The PDK used here is ASAP7 with modified .lib files: the timing, capacitance and power values were changed, while the .lef, .gds and wire RC files are unchanged. All results below are for the modified .lib, and differ from what the original PDK gives.

--- src/rtl/fsm_serial_tx.sv ---
// -----------------------------------------------------------------------------
// fsm_serial_tx
//   Byte-wide to serial-line transmitter with a one-entry holding buffer.
//   Each frame: start bit (0), d0..d7 LSB first, optional odd parity bit,
//   stop bit (1), one bit per clk cycle. A byte offered while a frame is in
//   flight is held in the buffer and sent back-to-back with no idle gap.
//
// Parameters
//   PARITY   0 = no parity bit, 1 = odd parity bit after d7
//
// Ports
//   clk      in   single clock, rising edge
//   reset    in   asynchronous, active-high reset
//   valid    in   producer offers in_byte
//   in_byte  in   byte to send, captured on valid & ready
//   ready    out  holding buffer free (registered)
//   out      out  serial line, registered, idles at 1
//   busy     out  FSM is not idle
//   done     out  high for the stop-bit cycle of every frame
// -----------------------------------------------------------------------------
module fsm_serial_tx #(
    parameter int unsigned PARITY = 0
) (
    input  logic       clk,
    input  logic       reset,
    input  logic       valid,
    input  logic [7:0] in_byte,
    output logic       ready,
    output logic       out,
    output logic       busy,
    output logic       done
);

    localparam bit HasParity = (PARITY != 0);

    typedef enum logic [2:0] {
        StIdle,
        StStart,
        StData,
        StPar,
        StStop
    } state_e;

    state_e     r_state, w_state_d;
    logic [7:0] r_buf,   w_buf_d;
    logic       r_full,  w_full_d;
    logic       r_ready, w_ready_d;
    logic [7:0] r_shift, w_shift_d;
    logic [2:0] r_cnt,   w_cnt_d;
    logic       r_par,   w_par_d;
    logic       r_out,   w_out_d;
    logic       w_accept;
    logic       w_load;

    assign w_accept = valid & r_ready;

    // Frame sequencing. r_out is registered, so every branch sets the line
    // level for the state being entered.
    always_comb begin
        w_state_d = r_state;
        w_shift_d = r_shift;
        w_cnt_d   = r_cnt;
        w_par_d   = r_par;
        w_out_d   = r_out;
        w_load    = 1'b0;

        unique case (r_state)
            StIdle: begin
                w_out_d = 1'b1;
                if (r_full) begin
                    w_state_d = StStart;
                    w_load    = 1'b1;
                    w_out_d   = 1'b0;
                end
            end
            StStart: begin
                w_state_d = StData;
                w_out_d   = r_shift[0];
                w_shift_d = r_shift >> 1;
                w_cnt_d   = 3'd0;
            end
            StData: begin
                if (r_cnt == 3'd7) begin
                    if (HasParity) begin
                        w_state_d = StPar;
                        w_out_d   = r_par;
                    end else begin
                        w_state_d = StStop;
                        w_out_d   = 1'b1;
                    end
                end else begin
                    w_out_d   = r_shift[0];
                    w_shift_d = r_shift >> 1;
                    w_cnt_d   = r_cnt + 3'd1;
                end
            end
            StPar: begin
                w_state_d = StStop;
                w_out_d   = 1'b1;
            end
            StStop: begin
                // A buffered byte starts immediately: no idle cycle between frames.
                if (r_full) begin
                    w_state_d = StStart;
                    w_load    = 1'b1;
                    w_out_d   = 1'b0;
                end else begin
                    w_state_d = StIdle;
                    w_out_d   = 1'b1;
                end
            end
            default: begin
                w_state_d = StIdle;
                w_out_d   = 1'b1;
            end
        endcase

        if (w_load) begin
            w_shift_d = r_buf;
            // Odd parity: set when the data byte has an even number of ones.
            w_par_d   = ~^r_buf;
        end
    end

    // Holding buffer. ready drops on the accept edge and only rises one edge
    // after the buffer has been unloaded, so accept and unload never overlap.
    always_comb begin
        w_buf_d  = r_buf;
        w_full_d = r_full;
        if (w_load) begin
            w_full_d = 1'b0;
        end
        if (w_accept) begin
            w_full_d = 1'b1;
            w_buf_d  = in_byte;
        end
        w_ready_d = ~r_full & ~w_accept;
    end

    always_ff @(posedge clk or posedge reset) begin
        if (reset) begin
            r_state <= StIdle;
            r_buf   <= 8'd0;
            r_full  <= 1'b0;
            r_ready <= 1'b1;
            r_shift <= 8'd0;
            r_cnt   <= 3'd0;
            r_par   <= 1'b0;
            r_out   <= 1'b1;
        end else begin
            r_state <= w_state_d;
            r_buf   <= w_buf_d;
            r_full  <= w_full_d;
            r_ready <= w_ready_d;
            r_shift <= w_shift_d;
            r_cnt   <= w_cnt_d;
            r_par   <= w_par_d;
            r_out   <= w_out_d;
        end
    end

    assign ready = r_ready;
    assign out   = r_out;
    assign busy  = (r_state != StIdle);
    assign done  = (r_state == StStop);

endmodule

--- config.mk ---
export PLATFORM = asap7
export DESIGN_NAME = fsm_serial_tx
export DESIGN_NICKNAME = d
export VERILOG_FILES = /design/src/rtl/fsm_serial_tx.sv
export SDC_FILE = /design/constraint.sdc
export NUM_CORES = 1
export LEC_CHECK = 0
export BUFFER_PORTS_ARGS = -buffer_cell BUFx2_ASAP7_75t_R
export CAP_MARGIN = 0
export CORE_ASPECT_RATIO = 2
export CORE_MARGIN = 1
export CORE_UTILIZATION = 35
export CORNER = WC
export DETAILED_ROUTE_END_ITERATION = 10
export SYNTH_ARGS = -nofsm -noshare
export SYNTH_HDL_FRONTEND = slang
export SYNTH_SLANG_ARGS = --single-unit
export WC_NLDM_LIB_FILES = /design/modified/asap7sc7p5t_AO_RVT_SS_nldm_211120.lib /design/modified/asap7sc7p5t_INVBUF_RVT_SS_nldm_220122.lib /design/modified/asap7sc7p5t_OA_RVT_SS_nldm_211120.lib /design/modified/asap7sc7p5t_SIMPLE_RVT_SS_nldm_211120.lib /design/modified/asap7sc7p5t_SEQ_RVT_SS_nldm_220123.lib
--- constraint.sdc ---
# times in ps, capacitances in fF
create_clock -name clk -period 820 [get_ports clk]
set_clock_uncertainty 5 [all_clocks]
set_input_delay 41 -clock clk [delete_from_list [all_inputs] [get_ports clk]]
set_output_delay 41 -clock clk [all_outputs]
set_load 2 [all_outputs]
--- asap7_excerpts/config.mk ---
# Excerpt of asap7/config.mk
# The design's config.mk overrides what is set with ?=.
export DONT_USE_CELLS          = *x1p*_ASAP7* *xp*_ASAP7*
export DONT_USE_CELLS          += SDF* ICG*
export PLACE_DENSITY ?= 0.60
export MIN_ROUTING_LAYER       ?= M2
export MIN_CLK_ROUTING_LAYER   ?= M4
export MAX_ROUTING_LAYER       ?= M7
--- asap7_excerpts/tech.lef ---
# Excerpt of asap7/lef/asap7_tech_1x_201209.lef
LAYER M2
  TYPE ROUTING ;
  DIRECTION HORIZONTAL ;
  WIDTH 0.018 ;
  PITCH 0.045 0.036 ;
END M2
LAYER M3
  TYPE ROUTING ;
  DIRECTION VERTICAL ;
  PITCH 0.036 ;
  WIDTH 0.018 ;
END M3
LAYER M4
  TYPE ROUTING ;
  DIRECTION HORIZONTAL ;
  PITCH 0.048 ;
  WIDTH 0.024 ;
END M4
LAYER M5
  TYPE ROUTING ;
  DIRECTION VERTICAL ;
  PITCH 0.048 ;
  WIDTH 0.024 ;
END M5
LAYER M6
  TYPE ROUTING ;
  DIRECTION HORIZONTAL ;
  PITCH 0.064 ;
  WIDTH 0.032 ;
END M6
LAYER M7
  TYPE ROUTING ;
  DIRECTION VERTICAL ;
  PITCH 0.064 ;
  WIDTH 0.032 ;
  TYPE ROUTING ;
  DIRECTION VERTICAL ;
END M7
# Excerpt of asap7/lef/asap7sc7p5t_28_R_1x_220121a.lef
SITE asap7sc7p5t
  CLASS CORE ;
  SIZE 0.054 BY 0.270 ;
END asap7sc7p5t
--- asap7_excerpts/setRC.tcl ---
# Excerpt of asap7/setRC.tcl
# kohm/um and fF/um, for estimates until the routed wires are extracted.
set_layer_rc -layer M2 -resistance 4.62311E-02 -capacitance 1.84542E-01
set_layer_rc -layer M3 -resistance 3.63251E-02 -capacitance 1.53955E-01
set_layer_rc -layer M4 -resistance 2.03083E-02 -capacitance 1.89434E-01
set_layer_rc -layer M5 -resistance 1.93005E-02 -capacitance 1.71593E-01
set_layer_rc -layer M6 -resistance 1.18619E-02 -capacitance 1.76146E-01
set_layer_rc -layer M7 -resistance 1.25311E-02 -capacitance 1.47030E-01
set_wire_rc -signal -resistance 3.23151E-02 -capacitance 1.73323E-01
set_wire_rc -clock -resistance 5.13971E-02 -capacitance 1.44549E-01
--- asap7_excerpts/modified/cells.lib ---
/* modified .lib (not the original values) */
/* Excerpt of the modified library that the flow read. It holds, for a selection of cell families,
   the type with the most instances after synthesis of the first run. Some cells of the worst setup
   path after synthesis of the first run are included. Delay tables are given for some arcs of that
   path, cut to the rows and columns near its slews and loads. Of an arc's conditions, only those
   that set its delay on the path are kept. Further tables are examples, with their first few index
   points only. All files have the units and conditions of the first. Other cells, attributes and
   tables are omitted. */
/* /design/modified/asap7sc7p5t_AO_RVT_SS_nldm_211120.lib (modified) */
library (asap7sc7p5t_AO_RVT_SS_nldm_211120) {
  delay_model : table_lookup;
  capacitive_load_unit (1,ff);
  leakage_power_unit : "1pW";
  time_unit : "1ps";
  voltage_unit : "1V";
  input_threshold_pct_fall : 50;
  input_threshold_pct_rise : 50;
  nom_voltage : 0.63;
  output_threshold_pct_fall : 50;
  output_threshold_pct_rise : 50;
  slew_lower_threshold_pct_fall : 10;
  slew_lower_threshold_pct_rise : 10;
  slew_upper_threshold_pct_fall : 90;
  slew_upper_threshold_pct_rise : 90;
  lu_table_template (delay_template_7x7_x1) {
    variable_1 : input_net_transition;
    variable_2 : total_output_net_capacitance;
  }
  power_lut_template (power_template_7x7_x1) {
    variable_1 : input_transition_time;
    variable_2 : total_output_net_capacitance;
  }
  cell (AOI21x1_ASAP7_75t_R) {
    area : 0.11664;
    leakage_power () {
      value : 1790.68;
    }
    pin (Y) {
      direction : output;
      function : "(!A1 * !B) + (!A2 * !B)";
      max_capacitance : 23.04;
      timing () {
        related_pin : "A2";
        timing_sense : negative_unate;
        timing_type : combinational;
        cell_rise (delay_template_7x7_x1) {
          index_1 ("40, 80, 160");
          index_2 ("5.76, 11.52, 23.04");
          values ( \
            "83.995, 138.812, 247.894", \
            "99.4693, 154.209, 262.706", \
            "123.787, 183.46, 294.091" \
          );
        }
      }
      internal_power () {
        related_pin : "B";
        when : "(!A1 * !A2)";
        rise_power (power_template_7x7_x1) {
          index_1 ("5, 10, 20");
          index_2 ("0.36, 0.72, 1.44");
          values ( \
            "0.186606, 0.188891, 0.191114", \
            "0.18339, 0.184602, 0.187747", \
            "0.179679, 0.180872, 0.182261" \
          );
        }
      }
    }
    pin (A1) {
      direction : input;
      capacitance : 1.03974;
    }
    pin (A2) {
      direction : input;
      capacitance : 0.894206;
    }
    pin (B) {
      direction : input;
      capacitance : 1.07701;
    }
  }
}
/* /design/modified/asap7sc7p5t_INVBUF_RVT_SS_nldm_220122.lib (modified) */
library (asap7sc7p5t_INVBUF_RVT_SS_nldm_211120) {
  lu_table_template (delay_template_7x7_x1) {
    variable_1 : input_net_transition;
    variable_2 : total_output_net_capacitance;
  }
  cell (BUFx2_ASAP7_75t_R) {
    area : 0.0729;
    leakage_power () {
      value : 2112.21;
    }
    pin (Y) {
      direction : output;
      function : "A";
      max_capacitance : 92.16;
      timing () {
        related_pin : "A";
        timing_sense : positive_unate;
        timing_type : combinational;
        cell_rise (delay_template_7x7_x1) {
          index_1 ("5, 10");
          index_2 ("1.44, 2.88");
          values ( \
            "22.9427, 27.9225", \
            "24.7259, 29.7281" \
          );
        }
      }
    }
    pin (A) {
      direction : input;
      capacitance : 0.7091;
    }
  }
  cell (INVx1_ASAP7_75t_R) {
    area : 0.04374;
    leakage_power () {
      value : 572.798;
    }
    pin (Y) {
      direction : output;
      function : "!A";
      max_capacitance : 46.08;
      timing () {
        related_pin : "A";
        timing_sense : negative_unate;
        timing_type : combinational;
        cell_rise (delay_template_7x7_x1) {
          index_1 ("5, 10");
          index_2 ("0.72, 1.44");
          values ( \
            "8.34627, 12.2836", \
            "9.83262, 13.7971" \
          );
        }
      }
    }
    pin (A) {
      direction : input;
      capacitance : 0.821848;
    }
  }
}
/* /design/modified/asap7sc7p5t_OA_RVT_SS_nldm_211120.lib (modified) */
library (asap7sc7p5t_OA_RVT_SS_nldm_211120) {
  lu_table_template (delay_template_7x7_x1) {
    variable_1 : input_net_transition;
    variable_2 : total_output_net_capacitance;
  }
  power_lut_template (power_template_7x7_x1) {
    variable_1 : input_transition_time;
    variable_2 : total_output_net_capacitance;
  }
  cell (OA21x2_ASAP7_75t_R) {
    area : 0.10206;
    leakage_power () {
      value : 2919.95;
    }
    pin (Y) {
      direction : output;
      function : "(A1 * B) + (A2 * B)";
      max_capacitance : 92.16;
      internal_power () {
        related_pin : "B";
        when : "(!A1 * A2)";
        rise_power (power_template_7x7_x1) {
          index_1 ("5, 10, 20");
          index_2 ("1.44, 2.88, 5.76");
          values ( \
            "0.122512, 0.127894, 0.132908", \
            "0.120798, 0.12599, 0.131091", \
            "0.117903, 0.122605, 0.127698" \
          );
        }
      }
    }
    pin (A1) {
      direction : input;
      capacitance : 0.559175;
    }
    pin (A2) {
      direction : input;
      capacitance : 0.591787;
    }
    pin (B) {
      direction : input;
      capacitance : 0.579453;
    }
  }
  cell (OA31x2_ASAP7_75t_R) {
    area : 0.2187;
    pin (Y) {
      direction : output;
      function : "(A1 * B1) + (A2 * B1) + (A3 * B1)";
      max_capacitance : 92.16;
      timing () {
        related_pin : "B1";
        timing_sense : positive_unate;
        timing_type : combinational;
        when : "(A1 * !A2 * !A3)";
        cell_fall (delay_template_7x7_x1) {
          index_1 ("10, 20, 40");
          index_2 ("2.88, 5.76");
          values ( \
            "56.5668, 67.8764", \
            "60.6829, 71.988", \
            "69.5607, 80.8633" \
          );
        }
      }
    }
    pin (A1) {
      direction : input;
      capacitance : 0.895054;
    }
    pin (A2) {
      direction : input;
      capacitance : 0.899696;
    }
    pin (A3) {
      direction : input;
      capacitance : 1.09446;
    }
    pin (B1) {
      direction : input;
      capacitance : 0.508112;
    }
  }
}
/* /design/modified/asap7sc7p5t_SIMPLE_RVT_SS_nldm_211120.lib (modified) */
library (asap7sc7p5t_SIMPLE_RVT_SS_nldm_211120) {
  lu_table_template (delay_template_7x7_x1) {
    variable_1 : input_net_transition;
    variable_2 : total_output_net_capacitance;
  }
  cell (AND2x2_ASAP7_75t_R) {
    area : 0.08748;
    leakage_power () {
      value : 1829.35;
    }
    pin (Y) {
      direction : output;
      function : "(A * B)";
      max_capacitance : 92.16;
      timing () {
        related_pin : "A";
        timing_sense : positive_unate;
        timing_type : combinational;
        cell_rise (delay_template_7x7_x1) {
          index_1 ("5, 10, 20");
          index_2 ("1.44, 2.88");
          values ( \
            "33.4313, 40.1346", \
            "35.116, 41.816", \
            "38.2109, 44.89" \
          );
        }
      }
    }
    pin (A) {
      direction : input;
      capacitance : 0.545945;
    }
    pin (B) {
      direction : input;
      capacitance : 0.598273;
    }
  }
  cell (NAND2x1_ASAP7_75t_R) {
    area : 0.08748;
    leakage_power () {
      value : 1213.68;
    }
    pin (Y) {
      direction : output;
      function : "(!A) + (!B)";
      max_capacitance : 46.08;
      timing () {
        related_pin : "A";
        timing_sense : negative_unate;
        timing_type : combinational;
        cell_rise (delay_template_7x7_x1) {
          index_1 ("5, 10");
          index_2 ("0.72, 1.44, 2.88");
          values ( \
            "17.5116, 23.0643, 33.9357", \
            "19.4351, 25.0355, 35.952" \
          );
        }
      }
    }
    pin (A) {
      direction : input;
      capacitance : 1.30411;
    }
    pin (B) {
      direction : input;
      capacitance : 1.30347;
    }
  }
  cell (NOR2x1_ASAP7_75t_R) {
    area : 0.08748;
    leakage_power () {
      value : 1176.7;
    }
    pin (Y) {
      direction : output;
      function : "(!A * !B)";
      max_capacitance : 46.08;
      timing () {
        related_pin : "A";
        timing_sense : negative_unate;
        timing_type : combinational;
        cell_rise (delay_template_7x7_x1) {
          index_1 ("5, 10");
          index_2 ("0.72, 1.44, 2.88");
          values ( \
            "16.7336, 22.3138, 33.3522", \
            "18.6922, 24.3137, 35.3975" \
          );
        }
      }
    }
    pin (A) {
      direction : input;
      capacitance : 1.23167;
    }
    pin (B) {
      direction : input;
      capacitance : 1.25191;
    }
  }
  cell (OR2x2_ASAP7_75t_R) {
    area : 0.08748;
    leakage_power () {
      value : 2868.54;
    }
    pin (Y) {
      direction : output;
      function : "(A) + (B)";
      max_capacitance : 92.16;
      timing () {
        related_pin : "A";
        timing_sense : positive_unate;
        timing_type : combinational;
        cell_rise (delay_template_7x7_x1) {
          index_1 ("160, 320");
          index_2 ("1.44, 2.88, 5.76");
          values ( \
            "85.0982, 92.5578, 105.193", \
            "113.516, 121.9, 135.258" \
          );
        }
      }
    }
    pin (A) {
      direction : input;
      capacitance : 0.605484;
    }
    pin (B) {
      direction : input;
      capacitance : 0.623131;
    }
  }
  cell (TIEHIx1_ASAP7_75t_R) {
    area : 0.04374;
    leakage_power () {
      value : 1.71535;
    }
    pin (H) {
      direction : output;
      function : "1";
    }
  }
  cell (XOR2x2_ASAP7_75t_R) {
    area : 0.16038;
    leakage_power () {
      value : 4575.23;
    }
    pin (Y) {
      direction : output;
      function : "(A * !B) + (!A * B)";
      max_capacitance : 92.16;
      timing () {
        related_pin : "B";
        timing_sense : positive_unate;
        timing_type : combinational;
        when : "!A";
        cell_fall (delay_template_7x7_x1) {
          index_1 ("40, 80, 160");
          index_2 ("1.44, 2.88");
          values ( \
            "64.44, 71.8083", \
            "75.8747, 83.3771", \
            "92.1992, 100.248" \
          );
        }
      }
    }
    pin (A) {
      direction : input;
      capacitance : 0.974343;
    }
    pin (B) {
      direction : input;
      capacitance : 1.03633;
    }
  }
}
/* /design/modified/asap7sc7p5t_SEQ_RVT_SS_nldm_220123.lib (modified) */
library (asap7sc7p5t_SEQ_RVT_SS_nldm_220123) {
  lu_table_template (delay_template_7x7) {
    variable_1 : input_net_transition;
    variable_2 : total_output_net_capacitance;
  }
  power_lut_template (passive_power_template_7x1) {
    variable_1 : input_transition_time;
  }
  cell (DFFASRHQNx1_ASAP7_75t_R) {
    area : 0.37908;
    leakage_power () {
      value : 3283.6;
    }
    pin (QN) {
      direction : output;
      function : "IQN";
      max_capacitance : 46.08;
      timing () {
        related_pin : "CLK";
        timing_sense : non_unate;
        timing_type : rising_edge;
        cell_fall (delay_template_7x7) {
          index_1 ("5, 10");
          index_2 ("2.88, 5.76, 11.52");
          values ( \
            "104.933, 125.688, 158.681", \
            "106.808, 127.549, 160.578" \
          );
        }
      }
    }
    pin (CLK) {
      direction : input;
      capacitance : 0.420963;
      internal_power () {
        when : "(!D * !RESETN * !SETN * !QN)";
        rise_power (passive_power_template_7x1) {
          index_1 ("5, 10");
          values ( \
            "0.220759, 0.219124" \
          );
        }
      }
    }
    pin (D) {
      direction : input;
      capacitance : 0.511977;
    }
    pin (RESETN) {
      direction : input;
      capacitance : 0.682904;
    }
    pin (SETN) {
      direction : input;
      capacitance : 0.995618;
    }
    ff (IQN,IQNN) {
      clear : "!SETN";
      clocked_on : "CLK";
      next_state : "!D";
      preset : "!RESETN";
    }
  }
}
# results with the modified .lib
The excerpt's cells in the synthesized netlist of the first run
- cells by type (library cell ; count ; area of all instances (um^2)):
    DFFASRHQNx1 ; 25 ; 9.477
    INVx1 ; 11 ; 0.481
    AOI21x1 ; 10 ; 1.166
    OA21x2 ; 10 ; 1.021
    NAND2x1 ; 9 ; 0.787
    AND2x2 ; 6 ; 0.525
    BUFx2 ; 3 ; 0.219
    OR2x2 ; 2 ; 0.175
    OA31x2 ; 1 ; 0.219
    XOR2x2 ; 1 ; 0.160
    NOR2x1 ; 1 ; 0.087
    TIEHIx1 ; 1 ; 0.044
    types not in the excerpt (8) ; 19 ; 2.100
    all cells ; 99 ; 16.461

Cell delays on the worst setup path before layout of the first run
No wires, ideal clock.
- path kind: reg2reg
- launch clock arrival: 0.0 ps
- arc by arc (library cell ; pins ; edge in and out ; slew at the input (ps) ; fanout ; load capacitance (fF) ; arc delay (ps)):
    DFFASRHQNx1 ; CLK -> QN ; rise -> fall ; 0.0 ; 7 ; 5.05 ; 118.7
    XOR2x2 ; B -> Y ; fall -> fall ; 81.1 ; 2 ; 1.11 ; 74.4
    OA31x2 ; B1 -> Y ; fall -> fall ; 24.6 ; 10 ; 5.36 ; 72.5
    AOI21x1 ; A2 -> Y ; fall -> rise ; 46.1 ; 8 ; 6.85 ; 96.7
    OR2x2 ; A -> Y ; rise -> rise ; 163.2 ; 1 ; 0.51 ; 80.9
- arrival time: 443.2 ps
- required time: 777.9 ps
- slack: 334.7 ps

# results with the modified .lib
==> results of run 1 <==
## registers in the layout (all words and copies together), names as in the netlist
signal / cells
out: 1
ready: 1
r_shift: 8
r_cnt: 3
r_buf: 8
r_state: 3
r_full: 1
## layout by cell type (no fill, tap or decap), drive strengths merged
master and count:
TIEHI 25, AND2 6, DFFASRHQN 25, AOI211 1, OR2 3, AOI21 10
XOR2 1, NAND2 9, OA21 10, AO21 2, AO32 7, BUF 28
OR3 2, OAI21 3, AND3 2, OA31 1, NOR2 1, OA211 1
INV 11
## per-stage QoR
| stage | utilization [%] | area (um^2) |
|---|---|---|
| 6_report | 47.2 | 21.4 |
| 5_1_grt | 47.2 | 21.4 |
| 4_1_cts | 47.2 | 21.4 |
| 3_5_place_dp | 45.1 | 20.5 |
| 3_3_place_gp | 45.1 | 20.5 |
| 2_1_floorplan | - | 17.5 |
## final timing paths
path / start / cells past startpoint / end / slack, ps
setup reg to reg: r_state[1]$_DFFE_PP0P_ / 4 / out$_DFF_PP1_ / 294
setup / recovery: r_state[1]$_DFFE_PP0P_ / 4 / out$_DFF_PP1_ / 294
hold reg to reg: r_shift[4]$_DFFE_PP0P_ / 1 / r_shift[4]$_DFFE_PP0P_ / 89
max in group asynchronous: reset / 3 / ready$_DFF_PP1_ / 711
min in group clk: in_byte[2] / 3 / r_buf[2]$_DFFE_PP0P_ / 15
hold / removal: reset / 3 / r_state[2]$_DFFE_PP0P_ / 9
## worst max-delay path: stages, from the launching register on
cell and delay (ps):
DFFASRHQNx1 143, XOR2x2 77, OA31x2 77, AOI21x1 109, OR2x2 89
## cells by family after synthesis
kind of cell | after synthesis | synth area share, %
AO/OA/AOI/OAI | 35 | 24.5
flip-flops | 25 | 57.6
AND/OR/NAND/NOR | 23 | 12.4
buffers and inverters | 14 | 4.25
XOR/XNOR | 1 | 0.974
other | 1 | 0.266
## what timing repair did
action	in CTS	in global routing
setup endpoints to repair	0	0
endpoints found under the hold margin	8	0
hold buffers	8	0
## routing by layer
| layer | vias up | track usage, % |
|---|---|---|
| M6 | 0 | 0 |
| M7 | - | 0 |
| M3 | 29 | 10.6 |
| M4 | 14 | 1.11 |
| M5 | 0 | 2.14 |
| M2 | 603 | 7.90 |
| M1 | 410 | - |
## cell type report
type / instances / area, um^2 / area share, %
flip-flops and latches: 25 / 9.48 / 44.2
multi-input cells: 59 / 6.24 / 29.1
well taps: 70 / 2.04 / 9.53
repair buffers: 24 / 1.75 / 8.17
tie cells: 25 / 1.09 / 5.11
inverters: 11 / 0.481 / 2.25
clock buffers: 4 / 0.335 / 1.57
## power breakdown
part,internal (uW),total [uW],leakage [uW],switching (uW)
logic,31.4,67.0,0.100,35.5
registers,52.4,67.3,0.0524,14.8
clock network,3.56,11.9,0.00528,8.37
total,87.4,146,0.158,58.7
==> impl_results.md, run 1 <==
- Run status: complete, no violations
- M3 wire length: ~160 um
- Tot GR Track Use: 4.52%
- Fin. Hold Viols: 0
- Critical Path RT: 861 ps
- Number of library cell types mapped by synthesis: 20
- Largest net degree at the start of global routing: 26
- Fmax: 1900 MHz
- Total Power: ~150 uW
- Mapped Area: 16.5 um^2
- Setup WS pre-CTS: 301 ps
- Synth Instances: 99
- Highest Signal Layer: M5
- Dpl hpwl: about 210 um
- Grt ovf: 0
- CTS Buf Count: 3
- # IOs: 15
- H-Tree Depth: 1
- P_leak: 0.158 uW
- Min Hold Slack: 8.92 ps
- Critical Path Fanout Max: 10
- Iteration-0 DRC Markers: 35
- Count of nets after finishing: 160
- Post-route DRC: 0
- Placed insts: 206
- CTS tree: built
- Starting Density: 36.2%
- Synth Flop Type: DFFASRHQNx1
- DR WL/cell: between 1 and 1.5 um
- Worst-path clk slew: 62 ps
- Antenna Nets Post-Route: 0
- Tmin final: ~530 ps
- CTS sink cnt: 25
- RSZ-0062 raised after global routing: no
- 1st-pass router iterations: 2
- Fin Setup TNS: 0 ps
- Layout cell share with drive strength beyond 1: 33.8%
- Max rail drop VDD: slightly below 2 mV
- Yosys warnings: 1
- Most common cell in the netlist: DFFASRHQNx1
- Placeable Area: 45.4 um^2
- Synth Register Bits: 25
- Largest cells by area after synthesis: DFFASRHQNx1 58%, AOI21x1 7.1%, OA21x2 6.2%
- Sequential fraction of the synthesis area: between 50 and 60%
- GP Congestion: 0.496
- Non-filler instance count after layout: between 200 and 250
- First-pass GRT wire length: between 400 and 500 um
- Critical path arrival: around 570 ps
- Final worst slack: 294 ps
- Port bufs: 14
- Final setup fails: 0
- Synthesized area per cell: 0.166 um^2
- Post-synth top cells: 25 x DFFASRHQNx1, 11 x INVx1, 10 x AOI21x1, 10 x OA21x2, 9 x NAND2x1
- Cell type with the largest total area after synthesis: DFFASRHQNx1
- Root Driver: BUFx2
- Max-Cap Viols: 0
- Die H: 11.7 um
- Slew Limit Fails: 0
- Setup crit start kind: flop
- # rows: 35
- Setup Fix Bufs, Post-CTS: 0
- M2 wire length: about 92 um
- Pwr dens: 6830 nW/um^2
- Crit path kind: flop to flop
- DR WL M4: 9 um
- Setup crit end kind: flop
- DIE AREA: between 80 and 90 um^2
- Vias per cell: roughly 4.8
- Post-cts resize count: 0
- Die X: 6.85 um
- Diodes inserted: 0
- Slew Limit Headroom: between 30% and 40%
- Post-synth ARST share: 100%
- Number of global-route vias before repair: between 1,000 and 1,500
- Skew-Pair Late Insertion Delay: 72 ps
- Final period util: 64.1%
- Vias post-DR: 1,056
- Post-synth top area share: 57.6%
- Fillers: about 250
- Worst hold path type: primary input to async pin
- Area growth, synth to finish: 30.1%
- WL final: 273 um
- Tightest Pin Transition: roughly 210 ps
- CTS max path bufs: 2
No activity file was read; power rests on OpenSTA's default activity.
==> run 2: changes to the inputs <==
ABC_AREA = 1   (was default)
clock period = 500 ps   (was 820 ps; I/O delays follow)
# results with the modified .lib
==> run 2 against run 1 <==
Register-to-register slack got worse by 240 ps. Design area rose by 19%. Setup slack got worse by 250 ps. Critical path type is now flop to output pin.
==> impl_results.md, run 2 <==
- Tightest Pin Transition: approximately 160 ps
- Critical Path RT: about 470 ps
- Largest cells by area after synthesis: DFFASRHQNx1 48%, OAI21x1 22%, NAND3x2 4.4%
- Run status: complete, no violations
- Critical Path Fanout Max: 10
- Worst-path clk slew: 61 ps
- Post-synth top area share: a little under half
- Placeable Area: 55.7 um^2
- Post-synth ARST share: 100%
- Grt ovf: 0
- H-Tree Depth: 1
- Iteration-0 DRC Markers: 5
- Yosys warnings: 1
- # IOs: 15
- Post-route DRC: 0
- Crit path kind: flop to output pin
- Starting Density: between 30% and 40%
- Root Driver: BUFx2
- Dpl hpwl: 264 um
- Tmin final: around 450 ps
- Most frequent cells in the layout: 41 x BUFx2, 37 x OAI21x1, 25 x DFFASRHQNx1, 25 x TIEHIx1, 14 x INVx1
- Slew Limit Fails: 0
- Synth Flop Type: DFFASRHQNx1
- 1st-pass router iterations: 2
- CTS sink cnt: 25
- First-pass GRT wire length: 559 um
- Count of nets after finishing: 192
- Die X: 7.32 um
- Number of global-route vias before repair: between 1,000 and 1,500
- Most common cell in the netlist: OAI21x1
- CTS max path bufs: 2
- Max-Cap Viols: 0
- Max rail drop VDD: 3.40 mV
- Fin. Hold Viols: 0
- Top flop regs: r_buf x8, r_shift x8
- Most common cell after layout, fill and taps aside: BUFx2
- Post-cts resize count: 0
- Diodes inserted: 0
- Worst hold path type: primary input to flop
- Min Hold Slack: 1.15 ps
- Synthesized area per cell: 0.168 um^2
- Vias post-DR: 1,230
- Tot GR Track Use: 4.75%
- GP Congestion: just under 0.5
- Fin Setup TNS: 0 ps
- Critical path arrival: 424 ps
- Final setup fails: 0
- # rows: 39
- Antenna Nets Post-Route: 0
- Sequential fraction of the synthesis area: 47.9%
- Port bufs: 14
- Pwr dens: between 9000 and 10,000 nW/um^2
- Post-synth top cells: 37 x OAI21x1, 25 x DFFASRHQNx1, 14 x INVx1
- Synth Register Bits: 25
- P_leak: 0.217 uW
- Cell type with the largest total area after synthesis: DFFASRHQNx1
- Largest net degree at the start of global routing: 18
- Setup crit start kind: flop
- CTS Buf Count: 3
- Vias per cell: 4.77
- Mapped Area: 19.8 um^2
- Number of library cell types mapped by synthesis: 24
- Setup crit end kind: output pin
- Slew Limit Headroom: 51.4%
- Fmax: 2200 MHz
- Skew-Pair Late Insertion Delay: 72 ps
- Final period util: about nine tenths
- Layout cell share with drive strength beyond 1: 32.2%
- Area growth, synth to finish: 28.7%
- DR WL/cell: 1.20 um
- Synth Instances: 118
- CTS tree: built
- DIE AREA: just over 90 um^2
- Die H: ~13 um
- WL final: 309 um
- RSZ-0062 raised after global routing: no
- Fillers: 283
-- run 2: metrics by stage --
stage / instances / utilization (%) / total power [uW] / instance area, um^2 / setup slack (ps)
detailed placement: 236 / 42.8 / 225 / 23.8 / 65.8
global placement: 236 / 42.8 / 222 / 23.8 / 73.6
finish: 258 / 45.7 / 243 / 25.5 / 46.4
CTS: 258 / 45.7 / 245 / 25.5 / 42.1
floorplan: 142 / - / 214 / 20.8 / 58.0
global route: 258 / 45.7 / 254 / 25.5 / 29.5
-- run 2: routing by layer --
metal	up-vias	GRT usage, %	wire [um]
M4	13	1.22	11
M2	709	8.23	90
M5	0	1.48	10
M7	-	0	0
M6	0	0	0
M3	28	11.6	196
M1	480	-	-
-- run 2: report_power, final --
| part | switching, uW | internal (uW) |
|---|---|---|
| clock network | 13.8 | 5.84 |
| registers | 24.1 | 74.0 |
| logic | 83.9 | 41.5 |
| total | 122 | 121 |
-- run 2: kinds of logic (layout without fill, tap and decap cells) --
group / after synthesis / count (layout) / synth area share, %
simple gates: 25 / 25 / 16.8
xor+xnor: 1 / 1 / 0.810
other cells: 1 / 25 / 0.221
compound gates: 44 / 44 / 25.6
flops: 25 / 25 / 47.9
buf+inv: 22 / 60 / 8.69
-- run 2: timing repair --
item,4_1_cts,5_1_grt
hold endpoints to repair,21,0
setup buffers,0,0
hold buffers,18,0
-- run 2: path summary, 6_finish.rpt --
check	startpoint	depth (start not counted)	to	slack, ps
setup / recovery	r_state[0]$_DFFE_PP0P_	3	done	46
max in group asynchronous	reset	5	r_buf[0]$_DFFE_PP0P_	341
hold / removal	in_byte[5]	4	r_buf[5]$_DFFE_PP0P_	1
hold reg to reg	r_shift[0]$_DFFE_PP0P_	1	r_shift[0]$_DFFE_PP0P_	83
setup reg to reg	r_state[1]$_DFFE_PP0P_	7	r_shift[1]$_DFFE_PP0P_	56
min in group asynchronous	reset	4	r_shift[6]$_DFFE_PP0P_	20
-- run 2: area by class of cell --
cell class,count,area [um^2],area share (%)
flip-flops and latches,25,9.48,37.2
multi-input cells,70,8.56,33.6
repair buffers,38,2.77,10.9
well taps,78,2.27,8.92
tie cells,25,1.09,4.29
inverters,18,0.977,3.83
clock buffers,4,0.335,1.32
-- run 2: critical path, stage by stage, from the launching register on --
cell and delay (ps):
DFFASRHQNx1 162, NAND2x2 104, NOR2x1 43, BUFx2 43
==> run 3: changes to the inputs <==
PLACE_DENSITY = 0.51   (was default)
# results with the modified .lib
==> run 3 against run 2 <==
Flip-flop and latch count is the same. Clock power shrank 6%. Total power shrank 0.36%. Cell count grew 0.78%. Utilization grew 0.21 points. Largest cell class unchanged. Largest power group unchanged. Highest routed layer unchanged.
==> impl_results.md, run 3 (same netlist as run 2, synthesis figures left out) <==
- Run status: complete, no violations
- Area growth, synth to finish: 29.3%
- Internal power: ~120 uW
- Pwr dens: 9470 nW/um^2
- R2r setup slk: approximately 64 ps
- DIE AREA: 92.5 um^2
- Most frequent cells in the layout: 43 x BUFx2, 37 x OAI21x1, 25 x DFFASRHQNx1, 25 x TIEHIx1, 14 x INVx1
- CTS Buf Count: 3
- Die H: between 10 and 15 um
- 1st-pass router iterations: 2
- Port bufs: 14
- DR WL M4: 13 um
- Worst hold path type: primary input to flop
- Max rail drop VDD: 3.93 mV
- M2 wire length: 96 um
- Dpl hpwl: 258 um
- Die X: around 7.3 um
- # rows: 39
- Tightest Pin Transition: 155 ps
- CTS sink cnt: 25
- Setup crit end kind: output pin
- Non-filler instance count after layout: 260
- Fin. Hold Viols: 0
- Slew Limit Fails: 0
- First-pass GRT wire length: around 550 um
- RSZ-0062 raised after global routing: no
- Count of nets after finishing: 194
- Critical path arrival: 409 ps
- CTS max path bufs: 2
- Switching share of power: 50.1%
- Layout cell share with drive strength beyond 1: 33.0%
- Antenna Nets Post-Route: 0
- Finished Cell Area: approximately 26 um^2
- Setup crit start kind: flop
- WL final: 314 um
- GP Congestion: 0.487
- Diodes inserted: 0
- Vias post-DR: 1,238
- Placed insts: 237
- P_leak: roughly 0.22 uW
- Skew-Pair Late Insertion Delay: between 70 and 80 ps
- Vias per cell: 4.76
- Number of global-route vias before repair: 1,244
- Fmax: about 2300 MHz
- Largest net degree at the start of global routing: 18
- Post-route DRC: 0
- Tot GR Track Use: 4.70%
- DR WL/cell: 1.21 um
- Reg power frac: 40.0%
- Iteration-0 DRC Markers: 12
- Tmin final: 439 ps
- Placed instance area: 23.9 um^2
- Combinational power share: a little over half
- M3 wire length: 194 um
- Most common cell after layout, fill and taps aside: BUFx2
- Max-Cap Viols: 0
- Crit path kind: flop to output pin
- Root Driver: BUFx2
- Highest Signal Layer: M5
- Post-cts resize count: 0
- Final setup fails: 0
- Grt ovf: 0
- Fin Setup TNS: 0 ps
- Critical Path RT: 470 ps
- Top flop regs: r_buf x8, r_shift x8
- # IOs: 15
- Critical Path Fanout Max: 10
- Placeable Area: 55.7 um^2
- Worst-path clk slew: roughly 58 ps
- Slew Limit Headroom: 51.7%
- Starting Density: a little over a third
- Final period util: between 80% and 90%
- CTS tree: built
- Clock share of power: roughly 7.6%
- H-Tree Depth: 1
- Psw: between 100 and 150 uW
-- run 3: area by class of cell --
cell class / instances / area (um^2)
fill: 324 / 30.1
sequential: 25 / 9.48
multi-input combinational: 70 / 8.56
timing repair buffer: 40 / 2.93
tap: 78 / 2.27
tie: 25 / 1.09
inverter: 18 / 0.977
clock buffer: 4 / 0.292
-- run 3: what timing repair did --
action | CTS | global route
setup buffers | 0 | 0
hold endpoints to repair | 21 | 0
hold buffers | 19 | 0
-- run 3: worst paths after layout --
kind	start	depth (start not counted)	to
setup / recovery	r_state[0]$_DFFE_PP0P_	4	done
hold / removal	valid	4	ready$_DFF_PP1_
setup reg to reg	r_state[2]$_DFFE_PP0P_	4	r_shift[4]$_DFFE_PP0P_
hold reg to reg	r_shift[1]$_DFFE_PP0P_	1	r_shift[1]$_DFFE_PP0P_
max in group asynchronous	reset	5	r_state[1]$_DFFE_PP0P_
min in group asynchronous	reset	4	r_shift[5]$_DFFE_PP0P_
-- run 3: power groups by stage --
stage	logic [uW]	clock network [uW]	registers, uW
floorplan	116	0	97.6
global placement	124	0	98.7
detailed placement	126	0	99.0
CTS	128	19.1	97.5
global route	134	20.3	98.9
finish	127	18.5	97.1
-- run 3: worst max-delay path, cell delays in order, from the launching register on --
cell and delay, ps:
DFFASRHQNx1 133, BUFx3 57, NAND2x2 66, NOR2x1 39, BUFx2 42
-- run 3: metrics by stage --
step | worst slack, ps | hold slack (ps) | utilization, % | total power, uW
finish | 60.7 | 8.24 | 45.9 | 242
global route | 45.2 | 5.56 | 45.9 | 253
CTS | 57.6 | 6.75 | 45.9 | 245
detailed placement | 72.4 | 64.0 | 42.9 | 225
global placement | 77.6 | 61.9 | 42.9 | 223
floorplan | 58.0 | 35.6 | - | 214
-- run 3: layer usage --
metal	track usage [%]	up-vias
M3	11.3	40
M5	1.74	0
M1	-	484
M6	0	0
M4	1.13	13
M2	8.21	701
M7	0	-
